--- src/rtl/peridot_pfc_cmd_arbiter_pkg.sv ---
// rtl/peridot_pfc_cmd_arbiter_pkg.sv - PFC command bus layout, register map and arbiter state types
package peridot_pfc_cmd_arbiter_pkg;

    localparam int PFC_CMD_W        = 37;
    localparam int PFC_CMD_WR_BIT   = 36;
    localparam int PFC_CMD_ADDR_MSB = 35;
    localparam int PFC_CMD_ADDR_LSB = 32;
    localparam int PFC_DATA_W       = 32;
    localparam int PFC_ADDR_W       = PFC_CMD_ADDR_MSB - PFC_CMD_ADDR_LSB + 1;

    typedef enum logic [PFC_ADDR_W-1:0] {
        BANK0_DIN = 4'd0,  BANK0_DOUT = 4'd1,  BANK0_PINFUNC = 4'd2,  BANK0_FUNCPIN = 4'd3,
        BANK1_DIN = 4'd4,  BANK1_DOUT = 4'd5,  BANK1_PINFUNC = 4'd6,  BANK1_FUNCPIN = 4'd7,
        BANK2_DIN = 4'd8,  BANK2_DOUT = 4'd9,  BANK2_PINFUNC = 4'd10, BANK2_FUNCPIN = 4'd11,
        BANK3_DIN = 4'd12, BANK3_DOUT = 4'd13, BANK3_PINFUNC = 4'd14, BANK3_FUNCPIN = 4'd15
    } pfc_reg_e;

    typedef enum logic [1:0] {
        ST_IDLE = 2'd0,
        ST_CMD  = 2'd1,
        ST_RESP = 2'd2
    } arb_state_e;

    function automatic logic [PFC_CMD_W-1:0] pfc_cmd_pack(
        input logic                  wr,
        input logic [PFC_ADDR_W-1:0] addr,
        input logic [PFC_DATA_W-1:0] data
    );
        logic [PFC_CMD_W-1:0] cmd;
        cmd = '0;
        cmd[PFC_CMD_WR_BIT]                     = wr;
        cmd[PFC_CMD_ADDR_MSB:PFC_CMD_ADDR_LSB]  = addr;
        cmd[PFC_DATA_W-1:0]                     = data;
        return cmd;
    endfunction

endpackage

--- src/rtl/peridot_pfc_rr_picker.sv ---
// rtl/peridot_pfc_rr_picker.sv - combinational round-robin pick: first eligible index at or after ptr, wrapping
module peridot_pfc_rr_picker #(
    parameter int NUM_REQ = 2,
    parameter int IDX_W   = 3
) (
    input  logic [NUM_REQ-1:0] eligible_i,
    input  logic [IDX_W-1:0]   ptr_i,
    output logic               any_o,
    output logic [IDX_W-1:0]   idx_o
);

    logic             hi_any;
    logic [IDX_W-1:0] hi_idx;
    logic [IDX_W-1:0] lo_idx;

    // Descending scans so the last hit is the lowest index; the hi scan only
    // considers indices at or above ptr, the lo scan is the wrapped fallback.
    always_comb begin
        hi_any = 1'b0;
        hi_idx = '0;
        lo_idx = '0;
        for (int i = NUM_REQ - 1; i >= 0; i--) begin
            if (eligible_i[i]) begin
                lo_idx = IDX_W'(i);
                if (IDX_W'(i) >= ptr_i) begin
                    hi_any = 1'b1;
                    hi_idx = IDX_W'(i);
                end
            end
        end
    end

    assign any_o = |eligible_i;
    assign idx_o = hi_any ? hi_idx : lo_idx;

endmodule

--- src/rtl/peridot_pfc_cmd_arbiter.sv ---
// rtl/peridot_pfc_cmd_arbiter.sv - round-robin sharing of one PFC command/response port between NUM_REQ requesters
module peridot_pfc_cmd_arbiter
    import peridot_pfc_cmd_arbiter_pkg::*;
#(
    parameter int NUM_REQ = 2,
    parameter int IDX_W   = 3
) (
    input  logic                      csi_clk,
    input  logic                      rsi_reset_n,
    input  logic [NUM_REQ-1:0]        req_valid,
    input  logic [NUM_REQ-1:0]        req_write,
    input  logic [4*NUM_REQ-1:0]      req_address,
    input  logic [32*NUM_REQ-1:0]     req_writedata,
    output logic [NUM_REQ-1:0]        req_ack,
    output logic [PFC_DATA_W-1:0]     req_readdata,
    output logic                      coe_pfc_clk,
    output logic                      coe_pfc_reset,
    output logic [PFC_CMD_W-1:0]      coe_pfc_cmd,
    input  logic [PFC_DATA_W-1:0]     coe_pfc_resp
);

    arb_state_e              state_q, state_d;
    logic [PFC_CMD_W-1:0]    cmd_q, cmd_d;
    logic [IDX_W-1:0]        idx_q, idx_d;
    logic [IDX_W-1:0]        ptr_q, ptr_d;
    logic [NUM_REQ-1:0]      ack_q, ack_d;
    logic [PFC_DATA_W-1:0]   rdata_q, rdata_d;

    logic [NUM_REQ-1:0]      eligible;
    logic                    pick_any;
    logic [IDX_W-1:0]        pick_idx;
    logic                    sel_write;
    logic [PFC_ADDR_W-1:0]   sel_addr;
    logic [PFC_DATA_W-1:0]   sel_data;

    // A requester is invisible during its own ack cycle so a held request
    // is not granted twice for one access.
    assign eligible = req_valid & ~ack_q;

    peridot_pfc_rr_picker #(
        .NUM_REQ (NUM_REQ),
        .IDX_W   (IDX_W)
    ) u_picker (
        .eligible_i (eligible),
        .ptr_i      (ptr_q),
        .any_o      (pick_any),
        .idx_o      (pick_idx)
    );

    always_comb begin
        sel_write = 1'b0;
        sel_addr  = '0;
        sel_data  = '0;
        for (int i = 0; i < NUM_REQ; i++) begin
            if (pick_idx == IDX_W'(i)) begin
                sel_write = req_write[i];
                sel_addr  = req_address[4*i +: 4];
                sel_data  = req_writedata[32*i +: 32];
            end
        end
    end

    always_ff @(posedge csi_clk or negedge rsi_reset_n) begin
        if (!rsi_reset_n) begin
            state_q <= ST_IDLE;
            cmd_q   <= '0;
            idx_q   <= '0;
            ptr_q   <= '0;
            ack_q   <= '0;
            rdata_q <= '0;
        end else begin
            state_q <= state_d;
            cmd_q   <= cmd_d;
            idx_q   <= idx_d;
            ptr_q   <= ptr_d;
            ack_q   <= ack_d;
            rdata_q <= rdata_d;
        end
    end

    always_comb begin
        state_d = state_q;
        case (state_q)
            ST_IDLE: if (pick_any) state_d = ST_CMD;
            ST_CMD:  state_d = ST_RESP;
            ST_RESP: state_d = ST_IDLE;
            default: state_d = ST_IDLE;
        endcase
    end

    // Address and data stay on the bus after the access; only the strobe drops.
    always_comb begin
        cmd_d   = cmd_q;
        idx_d   = idx_q;
        ptr_d   = ptr_q;
        ack_d   = '0;
        rdata_d = rdata_q;
        case (state_q)
            ST_IDLE: begin
                if (pick_any) begin
                    cmd_d = pfc_cmd_pack(sel_write, sel_addr, sel_data);
                    idx_d = pick_idx;
                end
            end
            ST_CMD: begin
                cmd_d[PFC_CMD_WR_BIT] = 1'b0;
            end
            ST_RESP: begin
                rdata_d = coe_pfc_resp;
                ack_d   = NUM_REQ'(1) << idx_q;
                ptr_d   = (idx_q == IDX_W'(NUM_REQ - 1)) ? '0 : idx_q + IDX_W'(1);
            end
            default: begin
                cmd_d[PFC_CMD_WR_BIT] = 1'b0;
            end
        endcase
    end

    assign req_ack       = ack_q;
    assign req_readdata  = rdata_q;
    assign coe_pfc_cmd   = cmd_q;
    assign coe_pfc_clk   = csi_clk;
    assign coe_pfc_reset = ~rsi_reset_n;

endmodule

--- config.mk ---
export PLATFORM = ihp-sg13g2
export DESIGN_NAME = peridot_pfc_cmd_arbiter
export DESIGN_NICKNAME = d
export VERILOG_FILES = /design/src/rtl/peridot_pfc_cmd_arbiter_pkg.sv /design/src/rtl/peridot_pfc_rr_picker.sv /design/src/rtl/peridot_pfc_cmd_arbiter.sv
export SDC_FILE = /design/constraint.sdc
export NUM_CORES = 1
export LEC_CHECK = 0
export ABC_CLOCK_PERIOD_IN_PS = 900
export BUFFER_PORTS_ARGS = -buffer_cell sg13g2_buf_1
export CORE_ASPECT_RATIO = 1.5
export CORE_MARGIN = 24
export CORE_UTILIZATION = 43
export CTS_CLUSTER_SIZE = 8
export DETAILED_ROUTE_END_ITERATION = 12
export PLACE_DENSITY = 0.89
export SETUP_SLACK_MARGIN = 0.02
export SLEW_MARGIN = 10
export SYNTH_ARGS = -nofsm -noshare
export SYNTH_HDL_FRONTEND = slang
export SYNTH_SLANG_ARGS = --single-unit
--- constraint.sdc ---
create_clock -name csi_clk -period 0.9 [get_ports csi_clk]
set_clock_uncertainty 0.15 [all_clocks]
set_input_delay 0.09 -clock csi_clk [delete_from_list [all_inputs] [get_ports csi_clk]]
set_output_delay 0.09 -clock csi_clk [all_outputs]
set_load 0.05 [all_outputs]
==> parameters.txt, run 1 <==
Parameter                              Value

Outcome
  Result of the run ... aborted with a tool error
  Stage where the run ended ... global routing (5_1_grt)
  Halt Reason ... [ERROR DPL-0038] Utilization greater than 100%, impossible to legalize

Synthesis
  Synth warn ... 1
  Area fraction of the dominant cell type after synthesis ... 0.602
  Number of flip-flops and latches in the synthesized netlist ... 75
  Per-instance average area after synthesis ... 20.5 um^2
  Mapped Cells ... approximately 300
  Largest area contributor in the netlist ... sg13g2_dfrbpq_1
  Leading cell types by total area after synthesis ... sg13g2_dfrbpq_1 (60%), sg13g2_mux2_1 (9.5%), sg13g2_a22oi_1 (6.4%), sg13g2_o21ai_1 (5.9%), sg13g2_and2_1 (5.6%)
  Sequential element share of the synthesized area ... 0.602
  Netlist cell types ... 18
  Cell area after technology mapping ... 0.00611 mm^2
  Number of nets in the synthesized netlist ... 408

Global route
  Pin count of the biggest net entering global routing ... 9

Placement
  Worst slack, placed ... -0.374 ns
  Port Buf Inserts ... 182
  Weighted congestion reported at the end of routability-driven placement ... 0.577
  HPWL after detailed placement ... 14,300 um

Die
  Die boundary width ... 145 um
  Ports placed on the boundary ... 183
  Starting density of the core ... 0.450
  Row Count ... 37
  Y dimension of the die ... 194 um

CTS
  Clock root buffer ... sg13g2_buf_8
  Maximum clock path buffer count ... 2
  H-tree depth reported by CTS ... 4
  CTS Buf Count ... 17

Timing
  Worst endpoint from the post-global-route timing repair ... coe_pfc_cmd[36]$_DFFE_PN0P_/D
  Worst End Pin Type ... register data pin
synth_stat cells, drive strengths merged:
master and count:
nor2b 4, a22oi 36, a221oi 1, nor2 4
inv 3, mux2 32, buf 24, dfrbpq 75
nand2b 2, and2 38, nand2 37, o21ai 40
nor3 2
kinds of logic after synthesis:
kind of cell           Yosys count  share of synthesized area
flip-flops                      75                      0.602
AND/OR/NAND/NOR                 87                      0.118
AO/OA/AOI/OAI                   77                      0.126
buffers and inverters           27                     0.0589
multiplexers                    32                     0.0951
timing repair:
item | CTS
setup buffers | 66
hold buffers | 110
pin swaps | 31
endpoints found under the hold margin | 102
setup endpoints to repair | 140
resized for setup | 284
stage by stage:
step | cell area (um^2) | hold WS, ns | cells | util | TNS, ns
after CTS | 12900 | 0.00655 | 736 | 0.954 | -7.38
after global placement | 8150 | 0.0992 | 527 | 0.601 | -6.76
after detailed placement | 8160 | 0.106 | 529 | 0.602 | -10.38
after floorplan | 6160 | 0.0370 | 298 | - | -7.73
==> inputs of run 2 (changes only) <==
ABC_CLOCK_PERIOD_IN_PS = 1200   (was 900)
CORE_ASPECT_RATIO = unset   (was 1.5)
CORE_UTILIZATION = 35   (was 43)
CTS_CLUSTER_SIZE = unset   (was 8)
PLACE_DENSITY = unset   (was 0.89)
PLACE_DENSITY_LB_ADDON = 0.15   (was unset)
SETUP_SLACK_MARGIN = unset   (was 0.02)
clock period = 1.2 ns   (was 0.9 ns; I/O delays follow)
==> run 2 against run 1 <==
The flow now finishes, with violations (fanout limit). Area after synthesis unchanged. Synthesized cell count unchanged.
==> parameters.txt, run 2 <==
Parameter                              Value

Outcome
  Result of the run ... finished with violations
  Failing checks ... fanout limit

Drt
  Total Wirelength ... 16,400 um
  DRT antenna net count ... 0
  Number of DRC markers in iteration 0 ... 98
  Wire length per cell ... 28.1 um
  Number of vias per cell after detailed routing ... 5.19
  DRC ... 0
  First-pass detailed-route iteration total ... 4
  Total via count after detailed routing ... 3,018

Synthesis
  Leading cell types by total area after synthesis ... sg13g2_dfrbpq_1 (60%), sg13g2_mux2_1 (9.5%), sg13g2_a22oi_1 (6.4%), sg13g2_o21ai_1 (5.9%), sg13g2_and2_1 (5.6%)
  Per-instance average area after synthesis ... 20.5 um^2
  Number of flip-flops and latches in the synthesized netlist ... 75
  Synth warn ... 1
  Area fraction of the dominant cell type after synthesis ... 0.602
  Leading cell types by count after synthesis ... sg13g2_dfrbpq_1 (75), sg13g2_o21ai_1 (40), sg13g2_and2_1 (38)
  Commonest register cell after synthesis ... sg13g2_dfrbpq_1
  Mapped Cells ... 298
  Cell area after technology mapping ... 0.00611 mm^2
  Dominant cell by count in the synthesized netlist ... sg13g2_dfrbpq_1
  Number of nets in the synthesized netlist ... 408
  Netlist cell types ... 18
  Sequential element share of the synthesized area ... 0.602
  Largest area contributor in the netlist ... sg13g2_dfrbpq_1

Layout
  Number of flip-flops under the largest register name ... 37
  Antenna cell count ... 0
  Final Util ... 0.535
  Top library cells by usage in the layout, fill and taps aside ... sg13g2_buf_1 (211), sg13g2_dfrbpq_1 (75), sg13g2_o21ai_1 (40)
  Most frequent standard cell in the layout excluding fill and tap cells ... sg13g2_buf_1
  Post-synthesis to final-layout area growth ... 48.5%
  Fraction of layout instances using a drive strength above 1 ... 0.120
  Post-route design area ... roughly 0.0091 mm^2
  Number of nets at the end of the flow ... 690

Critical path
  Crit-path cells ... nand2b_1, o21ai_1, buf_8, buf_16, buf_16, a22oi_1, o21ai_1
  Endpoint required time on the critical path ... 1.08 ns
  Worst setup path class ... register to register
  Library cell contributing the largest single delay on the critical path ... sg13g2_dfrbpq_1
  Crit end category ... register
  CP arrival ... 1.03 ns
  Delay contributed by the slowest stage of the critical path ... 0.17 ns
  Crit Path Max Fanout ... 8
  Element type at the critical path start ... register

CTS
  CTS Buf Count ... 17
  Clock root buffer ... sg13g2_buf_4
  CTS tree ... built
  Later-pin clock latency in the skew report ... 0.17 ns
  H-tree depth reported by CTS ... 4
  Maximum clock path buffer count ... 2
  Clock transition time at the flip-flop clock pins of the worst setup and hold paths ... 0.03 ns

Global route
  Leftover overflow at the end of global routing ... 0
  Initial antenna violation count ... 0
  Wire length of the first global-routing pass ... between 20,000 and 25,000 um
  Pin count of the biggest net entering global routing ... 17
  GRT Util Overall ... 0.0674
  Via count of the first global-routing pass ... 3,356

Timing
  Time the final worst path needs with I/O delays and setup ... 1.14 ns
  Top achievable clock speed ... roughly 870 MHz
  Final Hold Violating Endpoints ... 0
  Unrepaired setup endpoints after global routing ... true
  Final critical-path setup slack ... 0.0564 ns
  Slew at the pin closest to its max-slew limit ... roughly 0.25 ns
  Setup violations, final ... 0
  Worst relative slew slack ... 0.899
  Number of max-fanout violations in the final report ... 1
  Ratio of final minimum period to clock period ... 0.953
  Total count of max-transition violations in the final report ... 0
  Setup_tns ... 0 ns

Die
  Y dimension of the die ... 180 um
  Core area ... 0.0170 mm^2
  Row Count ... 34
  Die area ... 0.0324 mm^2
  Starting density of the core ... 0.360
  Inserted tap cell count ... 0
  Ports placed on the boundary ... 183
  Die boundary width ... 180 um

Placement
  HPWL after detailed placement ... 13,500 um
  Weighted congestion reported at the end of routability-driven placement ... 0.563
  Port Buf Inserts ... 182
  Post-Place Cell Area ... 0.00778 mm^2
  Worst slack, placed ... -0.00780 ns

Power and ir drop
  Standby leakage power ... 563 nW
  VDD IR max ... 11,800 uV
  Post-layout total power ... 0.0125 W
  P per Cell Area ... 1380 mW/mm^2

Job
  Maximum Capacitance Violations ... 0

Min path
  Classification of the worst-slack hold path ... primary input to register
[run 2: cell counts after synthesis]
No cell type changed its count.
[run 2: layout make-up]
| type | instances | area (um^2) |
|---|---|---|
| Fill cell | 948 | 7900 |
| Sequential cell | 75 | 3670 |
| Timing Repair Buffer | 286 | 2810 |
| Multi-Input combinational cell | 196 | 2100 |
| Clock buffer | 19 | 452 |
| Clock inverter | 3 | 16.3 |
| Inverter | 3 | 16.3 |
[run 2: what timing repair did]
action	CTS	global route
setup buffers	2	10
setup endpoints to repair	5	53
hold buffers	32	1
endpoints found under the hold margin	32	1
pin swaps	1	18
gates resized for setup	5	29
[run 2: worst max-delay path, delay by kind of cell (launching register included)]
| family | cells | cell delay, ns |
|---|---|---|
| flip-flops | 1 | 0.17 |
| buffers and inverters | 3 | 0.28 |
| AND/OR/NAND/NOR | 1 | 0.08 |
| AO/OA/AOI/OAI | 3 | 0.32 |
[run 2: cell families (layout without fill, tap and decap cells)]
logic type             after synthesis  count (layout)  share of synthesized area
DFF                                 75              75                      0.602
and+or+nand+nor                     87              87                      0.118
AOI/OAI and AO/OA                   77              77                      0.126
buffers and inverters               27             311                     0.0589
muxes                               32              32                     0.0951
[run 2: metal layers]
metal	vias up	wire length (um)	global-route usage
Metal1	1666	-	-
Metal2	1339	8190	0.152
Metal3	13	8120	0.121
Metal4	0	64	0
Metal5	-	0	0
[run 2: final timing paths]
| check | to | slack, ns | cells past startpoint | start |
|---|---|---|---|---|
| max in group asynchronous | coe_pfc_cmd[11]$_DFFE_PN0P_ | 0.46 | 3 | rsi_reset_n |
| min | coe_pfc_cmd[21]$_DFFE_PN0P_ | 0.02 | 3 | req_writedata[21] |
| min reg2reg | state_q[1]$_DFFE_PN0P_ | 0.11 | 1 | state_q[1]$_DFFE_PN0P_ |
| max reg2reg | coe_pfc_cmd[2]$_DFFE_PN0P_ | 0.06 | 7 | req_ack[0]$_DFF_PN0_ |
| min in group asynchronous | req_readdata[13]$_DFFE_PN0P_ | 0.20 | 3 | rsi_reset_n |
| max | coe_pfc_cmd[2]$_DFFE_PN0P_ | 0.06 | 7 | req_ack[0]$_DFF_PN0_ |
[run 2: per-stage QoR]
stage | instances | hold WS [ns]
after floorplan | 298 | 0.0670
after global placement | 516 | 0.108
after detailed placement | 516 | 0.111
after CTS | 571 | 0.00443
after global routing | 582 | 0.00548
final | 582 | 0.0226
[run 2: power by group]
group          total (W)  switching, W  internal, W
Sequential       0.00543      0.000364      0.00507
Clock            0.00188      0.000714      0.00117
Combinational    0.00517       0.00327      0.00189
Total             0.0125       0.00435      0.00813
(Power assumes the default switching activity.)
==> inputs of run 3 (changes only) <==
SYNTH_HIERARCHICAL = 1   (was unset)
==> run 3 against run 2 <==
The run ends with fanout limit, setup timing unresolved. Area after synthesis is 8.0% higher. Non-clock buffer count is 3 lower. Flip-flop and latch count is 4 higher. Combinational power is 5.8% lower. Sequential share of layout area is 0.82 points lower. Largest cell class unchanged. Highest routed layer unchanged.
==> parameters.txt, run 3 <==
Parameter                              Value

Min path
  Critical hold path startpoint ... req_writedata[35]
  Classification of the worst-slack hold path ... primary input to register

CTS
  Clock root buffer ... sg13g2_buf_4
  Later-pin clock latency in the skew report ... 0.17 ns
  H-tree depth reported by CTS ... 4
  Maximum clock path buffer count ... 2
  CTS Buf Count ... 17
  Clock transition time at the flip-flop clock pins of the worst setup and hold paths ... 0.03 ns
  CTS tree ... built

Synthesis
  Number of flip-flops and latches in the synthesized netlist ... 79
  Mapped Cells ... ~320
  Synth warn ... 4
  Share of the synthesized area in compound gates (AO/OA/AOI/OAI) ... 0.108
  Basic-gate share of the synthesized area counting and, or, nand and nor cells ... 0.0856
  Per-instance average area after synthesis ... slightly above 20 um^2
  Leading cell types by total area after synthesis ... sg13g2_dfrbpq_1 (59%), sg13g2_mux2_1 (15%), sg13g2_o21ai_1 (7.8%), sg13g2_nand4_1 (3.0%), sg13g2_a21oi_1 (2.8%)
  Share of the synthesized netlist area taken by xor and xnor gates ... 0.00220
  Dominant cell by count in the synthesized netlist ... sg13g2_dfrbpq_1
  Netlist cell types ... 24
  Cell area after technology mapping ... 0.00659 mm^2
  Leading cell types by count after synthesis ... sg13g2_dfrbpq_1 (79), sg13g2_o21ai_1 (57), sg13g2_mux2_1 (54)
  Area fraction of the dominant cell type after synthesis ... 0.587
  Sequential element share of the synthesized area ... 0.587
  Main combinational cell family by area after synthesis ... multiplexers
  Largest area contributor in the netlist ... sg13g2_dfrbpq_1
  Multiplexer area fraction after synthesis ... 0.149
  Commonest register cell after synthesis ... sg13g2_dfrbpq_1

Drt
  Number of vias per cell after detailed routing ... around 5.3
  Total via count after detailed routing ... 3,214
  DRT antenna net count ... 0
  First-pass detailed-route iteration total ... 4
  Wire length per cell ... 28.7 um
  Number of DRC markers in iteration 0 ... about 110
  Total Wirelength ... ~18,000 um
  DRC ... 0

Placement
  HPWL after detailed placement ... around 14,000 um
  Port Buf Inserts ... 182
  Worst slack, placed ... -0.192 ns
  Post-Place Cell Area ... a little over 0.008 mm^2
  Weighted congestion reported at the end of routability-driven placement ... just under 0.6

Global route
  Initial antenna violation count ... 0
  Leftover overflow at the end of global routing ... 0
  Wire length of the first global-routing pass ... roughly 26,000 um
  Pin count of the biggest net entering global routing ... 21
  Via count of the first global-routing pass ... 3,612
  GRT Util Overall ... 0.0681

Layout
  Number of nets at the end of the flow ... 707
  Post-route design area ... 0.00976 mm^2
  Most frequent standard cell in the layout excluding fill and tap cells ... sg13g2_buf_1
  Fraction of layout instances using a drive strength above 1 ... 0.118
  Post-synthesis to final-layout area growth ... 48.0%
  Filler Cells Inserted ... between 1,000 and 1,500
  Register area ... 0.00387 mm^2
  Number of flip-flops under the largest register name ... 37
  Footprint of the multi-input gates ... 0.00233 mm^2
  Antenna cell count ... 0
  Top library cells by usage in the layout, fill and taps aside ... sg13g2_buf_1 (228), sg13g2_dfrbpq_1 (77), sg13g2_o21ai_1 (57)

Timing
  Final critical-path setup slack ... -0.122 ns
  Ratio of final minimum period to clock period ... 1.10
  Slew at the pin closest to its max-slew limit ... between 0.2 and 0.25 ns
  Number of max-fanout violations in the final report ... 1
  Final Hold Violating Endpoints ... 0
  Unrepaired setup endpoints after global routing ... true
  Total count of max-transition violations in the final report ... 0
  Top achievable clock speed ... between 700 and 800 MHz
  Time the final worst path needs with I/O delays and setup ... 1.32 ns
  Setup violations, final ... 38
  Final hold slack ... 0.0180 ns
  Worst relative slew slack ... 0.901

Critical path
  Crit-path cells ... nor2b_2, nand2b_1, o21ai_1, buf_4, buf_16, mux2_1, nand4_1, o21ai_1
  Crit Path Max Fanout ... 8
  Element type at the critical path start ... register
  Register-to-register setup slack ... -0.12 ns
  Endpoint required time on the critical path ... roughly 1.1 ns
  Setup crit start ... req_ack[1]$_DFF_PN0_
  CP most frequent cell ... sg13g2_o21ai_1
  Crit path buffers/inverters ... 2
  Reg-to-reg critical path startpoint ... req_ack[1]$_DFF_PN0_
  Delay contributed by the slowest stage of the critical path ... between 0.15 and 0.2 ns
  Crit end category ... register
  CP arrival ... about 1.2 ns
  Worst setup path class ... register to register
  Gate family responsible for the most delay along the worst path ... buffers and inverters
  Library cell contributing the largest single delay on the critical path ... sg13g2_buf_4

Die
  Inserted tap cell count ... 0
  Row Count ... 35
  Die boundary width ... 185 um
  Ports placed on the boundary ... about 180
  Core area ... 0.0181 mm^2
  Y dimension of the die ... 185 um
  Die area ... 0.0343 mm^2
  Starting density of the core ... 0.364

Outcome
  Failing checks ... fanout limit, setup timing
  Result of the run ... finished with violations

Power and ir drop
  P per Cell Area ... 1270 mW/mm^2
  Standby leakage power ... 594 nW
  VDD IR max ... 12,500 uV

Job
  Maximum Capacitance Violations ... 0
## run 3: layout make-up
type,instances,area share
inverter,22,0.0125
multi-input combinational,191,0.238
sequential,79,0.397
tie,2,0.00149
timing repair buffer,283,0.295
clock buffer,33,0.0560
## run 3: worst register-to-register path, stage by stage, from the launching register on
cell and delay (ns):
sg13g2_dfrbpq_2 0.18, sg13g2_nor2b_2 0.07, sg13g2_nand2b_1 0.07, sg13g2_o21ai_1 0.18
sg13g2_buf_4 0.19, sg13g2_buf_16 0.09, sg13g2_mux2_1 0.10, sg13g2_nand4_1 0.12
sg13g2_o21ai_1 0.06
## run 3: path summary, 6_finish.rpt
check | endpoint | cells past startpoint
worst max register to register | coe_pfc_cmd[19]$_DFFE_PN0P_ | 8
worst max-delay path | coe_pfc_cmd[19]$_DFFE_PN0P_ | 8
worst min register to register | ptr_q[0]$_DFFE_PN0P_ | 2
min in group asynchronous | coe_pfc_cmd[33]$_DFFE_PN0P_ | 2
worst min-delay path | coe_pfc_cmd[3]$_DFFE_PN0P_ | 3
max in group asynchronous | state_q[0]$_DFFE_PN0P_ | 3
## run 3: what timing repair did
item	CTS	global route
hold endpoints to repair	34	0
setup endpoints to repair	40	39
resized for setup	29	12
hold buffers	34	0
setup buffers	8	2
pin swaps	17	15
## run 3: report_power, final
part	internal, W	switching [W]	total (W)
sequential	0.00513	0.000367	0.00550
combinational	0.00183	0.00304	0.00487
clock	0.00127	0.000791	0.00206
## run 3: layer usage
layer	track usage	routed length [um]	up-vias
Metal3	0.115	8270	16
Metal1	-	-	1750
Metal2	0.162	9130	1448
Metal4	0	99	0
Metal5	0	0	-
## run 3: cell families after synthesis
logic type / count (synthesis)
other: 1
xor gates and xnor gates: 1
buffers and inverters: 50
muxes: 54
AOI/OAI and AO/OA: 78
DFF: 79
and+or+nand+nor: 58
## run 3: stage by stage
step | power [W] | TNS (ns) | instances | utilization
6_report | 0.0124 | -3.37 | 610 | 0.539
5_1_grt | 0.0130 | -7.45 | 610 | 0.539
4_1_cts | 0.0124 | -3.14 | 609 | 0.532
3_5_place_dp | 0.0101 | -5.32 | 535 | 0.454
3_3_place_gp | 0.0100 | -3.64 | 535 | 0.454
2_1_floorplan | 0.00886 | -0.893 | 322 | -
==> inputs of run 4 (changes only) <==
BUFFER_PORTS_ARGS = -buffer_cell sg13g2_buf_2   (was -buffer_cell sg13g2_buf_1)
==> run 4 against run 3 <==
The flow still finishes with violations (fanout limit, setup timing). Maximum frequency rose by 4.6%. Setup slack improved by 0.058 ns. Flip-flop and latch count did not move. Count of clock-buffer cells in the layout fell by 1. Critical endpoint is now coe_pfc_cmd[13]$_DFFE_PN0P_.
==> parameters.txt, run 4 (same netlist as run 3, synthesis figures left out) <==
Parameter                              Value

Outcome
  Result of the run ... finished with violations
  Failing checks ... fanout limit, setup timing

Global route
  Via count of the first global-routing pass ... between 3,000 and 4,000
  Pin count of the biggest net entering global routing ... 21
  Initial antenna violation count ... 0
  Metal2 demand-to-capacity share in global routing ... 0.157
  GR Util Metal3 ... 0.117
  Leftover overflow at the end of global routing ... 0
  Global routing usage on Metal4 ... 0
  GRT busiest layer ... Metal2
  Wire length of the first global-routing pass ... 25,300 um
  GRT Util Overall ... 0.0675

Power and ir drop
  VDD IR max ... between 30,000 and 40,000 uV
  Fraction of power consumed by the clock network ... 0.163
  Standby leakage power ... 599 nW
  P per Cell Area ... 1280 mW/mm^2
  Portion of total power attributed to sequential cells ... 0.438
  Post-layout total power ... approximately 0.013 W
  Switching power ... 0.00419 W
  Share of total power consumed by net switching ... 0.333
  Int Pwr ... 0.00840 W
  Combinational share of power ... 0.399

CTS
  CTS tree ... built
  Maximum clock path buffer count ... 2
  H-tree depth reported by CTS ... 4
  CTS Buf Count ... 17
  Clock transition time at the flip-flop clock pins of the worst setup and hold paths ... around 0.03 ns
  Later-pin clock latency in the skew report ... 0.17 ns
  Clock root buffer ... sg13g2_buf_4

Critical path
  Crit Path Max Fanout ... 8
  Crit end category ... register
  CP most frequent cell ... sg13g2_o21ai_1
  CP arrival ... 1.15 ns
  Crit-path cells ... nor2b_2, nand2b_1, o21ai_1, buf_4, buf_16, mux2_1, nand4_1, o21ai_1
  Element type at the critical path start ... register
  Library cell contributing the largest single delay on the critical path ... sg13g2_dfrbpq_2
  Depth of the worst register-to-register path ... 8
  Endpoint required time on the critical path ... 1.08 ns
  Worst setup path class ... register to register
  Delay contributed by the slowest stage of the critical path ... 0.18 ns

Timing
  Total count of max-transition violations in the final report ... 0
  Unrepaired setup endpoints after global routing ... true
  Number of max-fanout violations in the final report ... 1
  Setup violations, final ... 36
  Slew at the pin closest to its max-slew limit ... 0.222 ns
  Ratio of final minimum period to clock period ... 1.05
  Top achievable clock speed ... between 700 and 800 MHz
  Worst relative slew slack ... 0.912
  Time the final worst path needs with I/O delays and setup ... 1.26 ns
  Final critical-path setup slack ... -0.0638 ns
  Final Hold Violating Endpoints ... 0

Drt
  First-pass detailed-route iteration total ... 4
  Total Wirelength ... 17,400 um
  Wire length per cell ... 28.7 um
  DRC ... 0
  DRT antenna net count ... 0
  Number of DRC markers in iteration 0 ... 137
  Number of vias per cell after detailed routing ... between 5 and 6
  Total via count after detailed routing ... 3,184

Min path
  Classification of the worst-slack hold path ... primary input to register
  Hold path depth ... 3

Placement
  Instance count after placement with tap cells included ... 538
  Port Buf Inserts ... approximately 180
  HPWL after detailed placement ... 13,800 um
  Weighted congestion reported at the end of routability-driven placement ... 0.592

Die
  Ports placed on the boundary ... ~180
  Core area ... 0.0181 mm^2
  Row Count ... 35
  Inserted tap cell count ... 0
  Die boundary width ... 185 um
  Y dimension of the die ... about 190 um
  Die area ... roughly 0.034 mm^2
  Starting density of the core ... 0.364

Layout
  Antenna cell count ... 0
  Number of flip-flops under the largest register name ... 37
  Finished Layout Cells ... 605
  Post-synthesis to final-layout area growth ... 49.0%
  Top library cells by usage in the layout, fill and taps aside ... sg13g2_buf_2 (197), sg13g2_dfrbpq_1 (77), sg13g2_o21ai_1 (57)
  Number of nets at the end of the flow ... 703
  Filler Cells Inserted ... 995
  Final Util ... 0.543
  Most frequent standard cell in the layout excluding fill and tap cells ... sg13g2_buf_2
  Fraction of layout instances using a drive strength above 1 ... 0.402

Job
  Maximum Capacitance Violations ... 0
-- run 4: cell type report --
type	instances	area (um^2)	area share
Inverter	22	125	0.0127
Multi-Input combinational cell	191	2270	0.231
Tie cell	2	14.5	0.00148
Sequential cell	79	3870	0.394
Clock buffer	32	539	0.0549
Timing Repair Buffer	279	3000	0.305
-- run 4: critical path, delay by kind of cell, from the launching register on --
kind                   cells  cell delay [ns]
muxes                      1             0.09
DFF                        1             0.18
AOI/OAI and AO/OA          2             0.20
buffers and inverters      2             0.26
and+or+nand+nor            3             0.23
-- run 4: path summary, 6_finish.rpt --
path / slack, ns / to / from
worst max-delay path: -0.06 / coe_pfc_cmd[13]$_DFFE_PN0P_ / req_ack[1]$_DFF_PN0_
worst min-delay path: 0.02 / coe_pfc_cmd[34]$_DFFE_PN0P_ / req_address[6]
worst max register to register: -0.06 / coe_pfc_cmd[13]$_DFFE_PN0P_ / req_ack[1]$_DFF_PN0_
worst min register to register: 0.13 / ptr_q[2]$_DFFE_PN0P_ / ptr_q[2]$_DFFE_PN0P_
max in group asynchronous: 0.47 / req_ack[1]$_DFF_PN0_ / rsi_reset_n
min in group asynchronous: 0.05 / coe_pfc_cmd[22]$_DFFE_PN0P_ / rsi_reset_n
-- run 4: metrics by stage --
stage | worst slack (ns) | setup TNS (ns) | instance area [um^2] | hold slack, ns
global placement | -0.0985 | -2.92 | 8650 | 0.0915
detailed placement | -0.125 | -3.08 | 8650 | 0.0915
CTS | -0.0693 | -1.68 | 9780 | 0.00716
finish | -0.0638 | -1.47 | 9820 | 0.0233
global route | -0.164 | -4.43 | 9820 | 0.00737
floorplan | -0.0531 | -0.893 | 6640 | 0.0670
-- run 4: power by group through the flow --
stage / clock network, W / registers [W] / logic, W
after floorplan: 0.0000702 / 0.00708 / 0.00171
after global placement: 0.0000778 / 0.00552 / 0.00486
after detailed placement: 0.0000778 / 0.00555 / 0.00487
after CTS: 0.00209 / 0.00552 / 0.00505
after global routing: 0.00220 / 0.00560 / 0.00535
final: 0.00205 / 0.00551 / 0.00502
-- run 4: repair_timing --
item / 4_1_cts / 5_1_grt
gates resized for setup: 8 / 4
hold endpoints to repair: 31 / 1
setup buffers: 3 / 1
pin swaps: 15 / 8
endpoints found under the setup margin: 38 / 40
hold buffers: 31 / 1
-- run 4: metal layers --
metal | part of all wire | wire (um)
Metal3 | 0.48 | 8280
Metal5 | 0 | 0
Metal2 | 0.52 | 9090
Metal4 | 0.00092 | 16
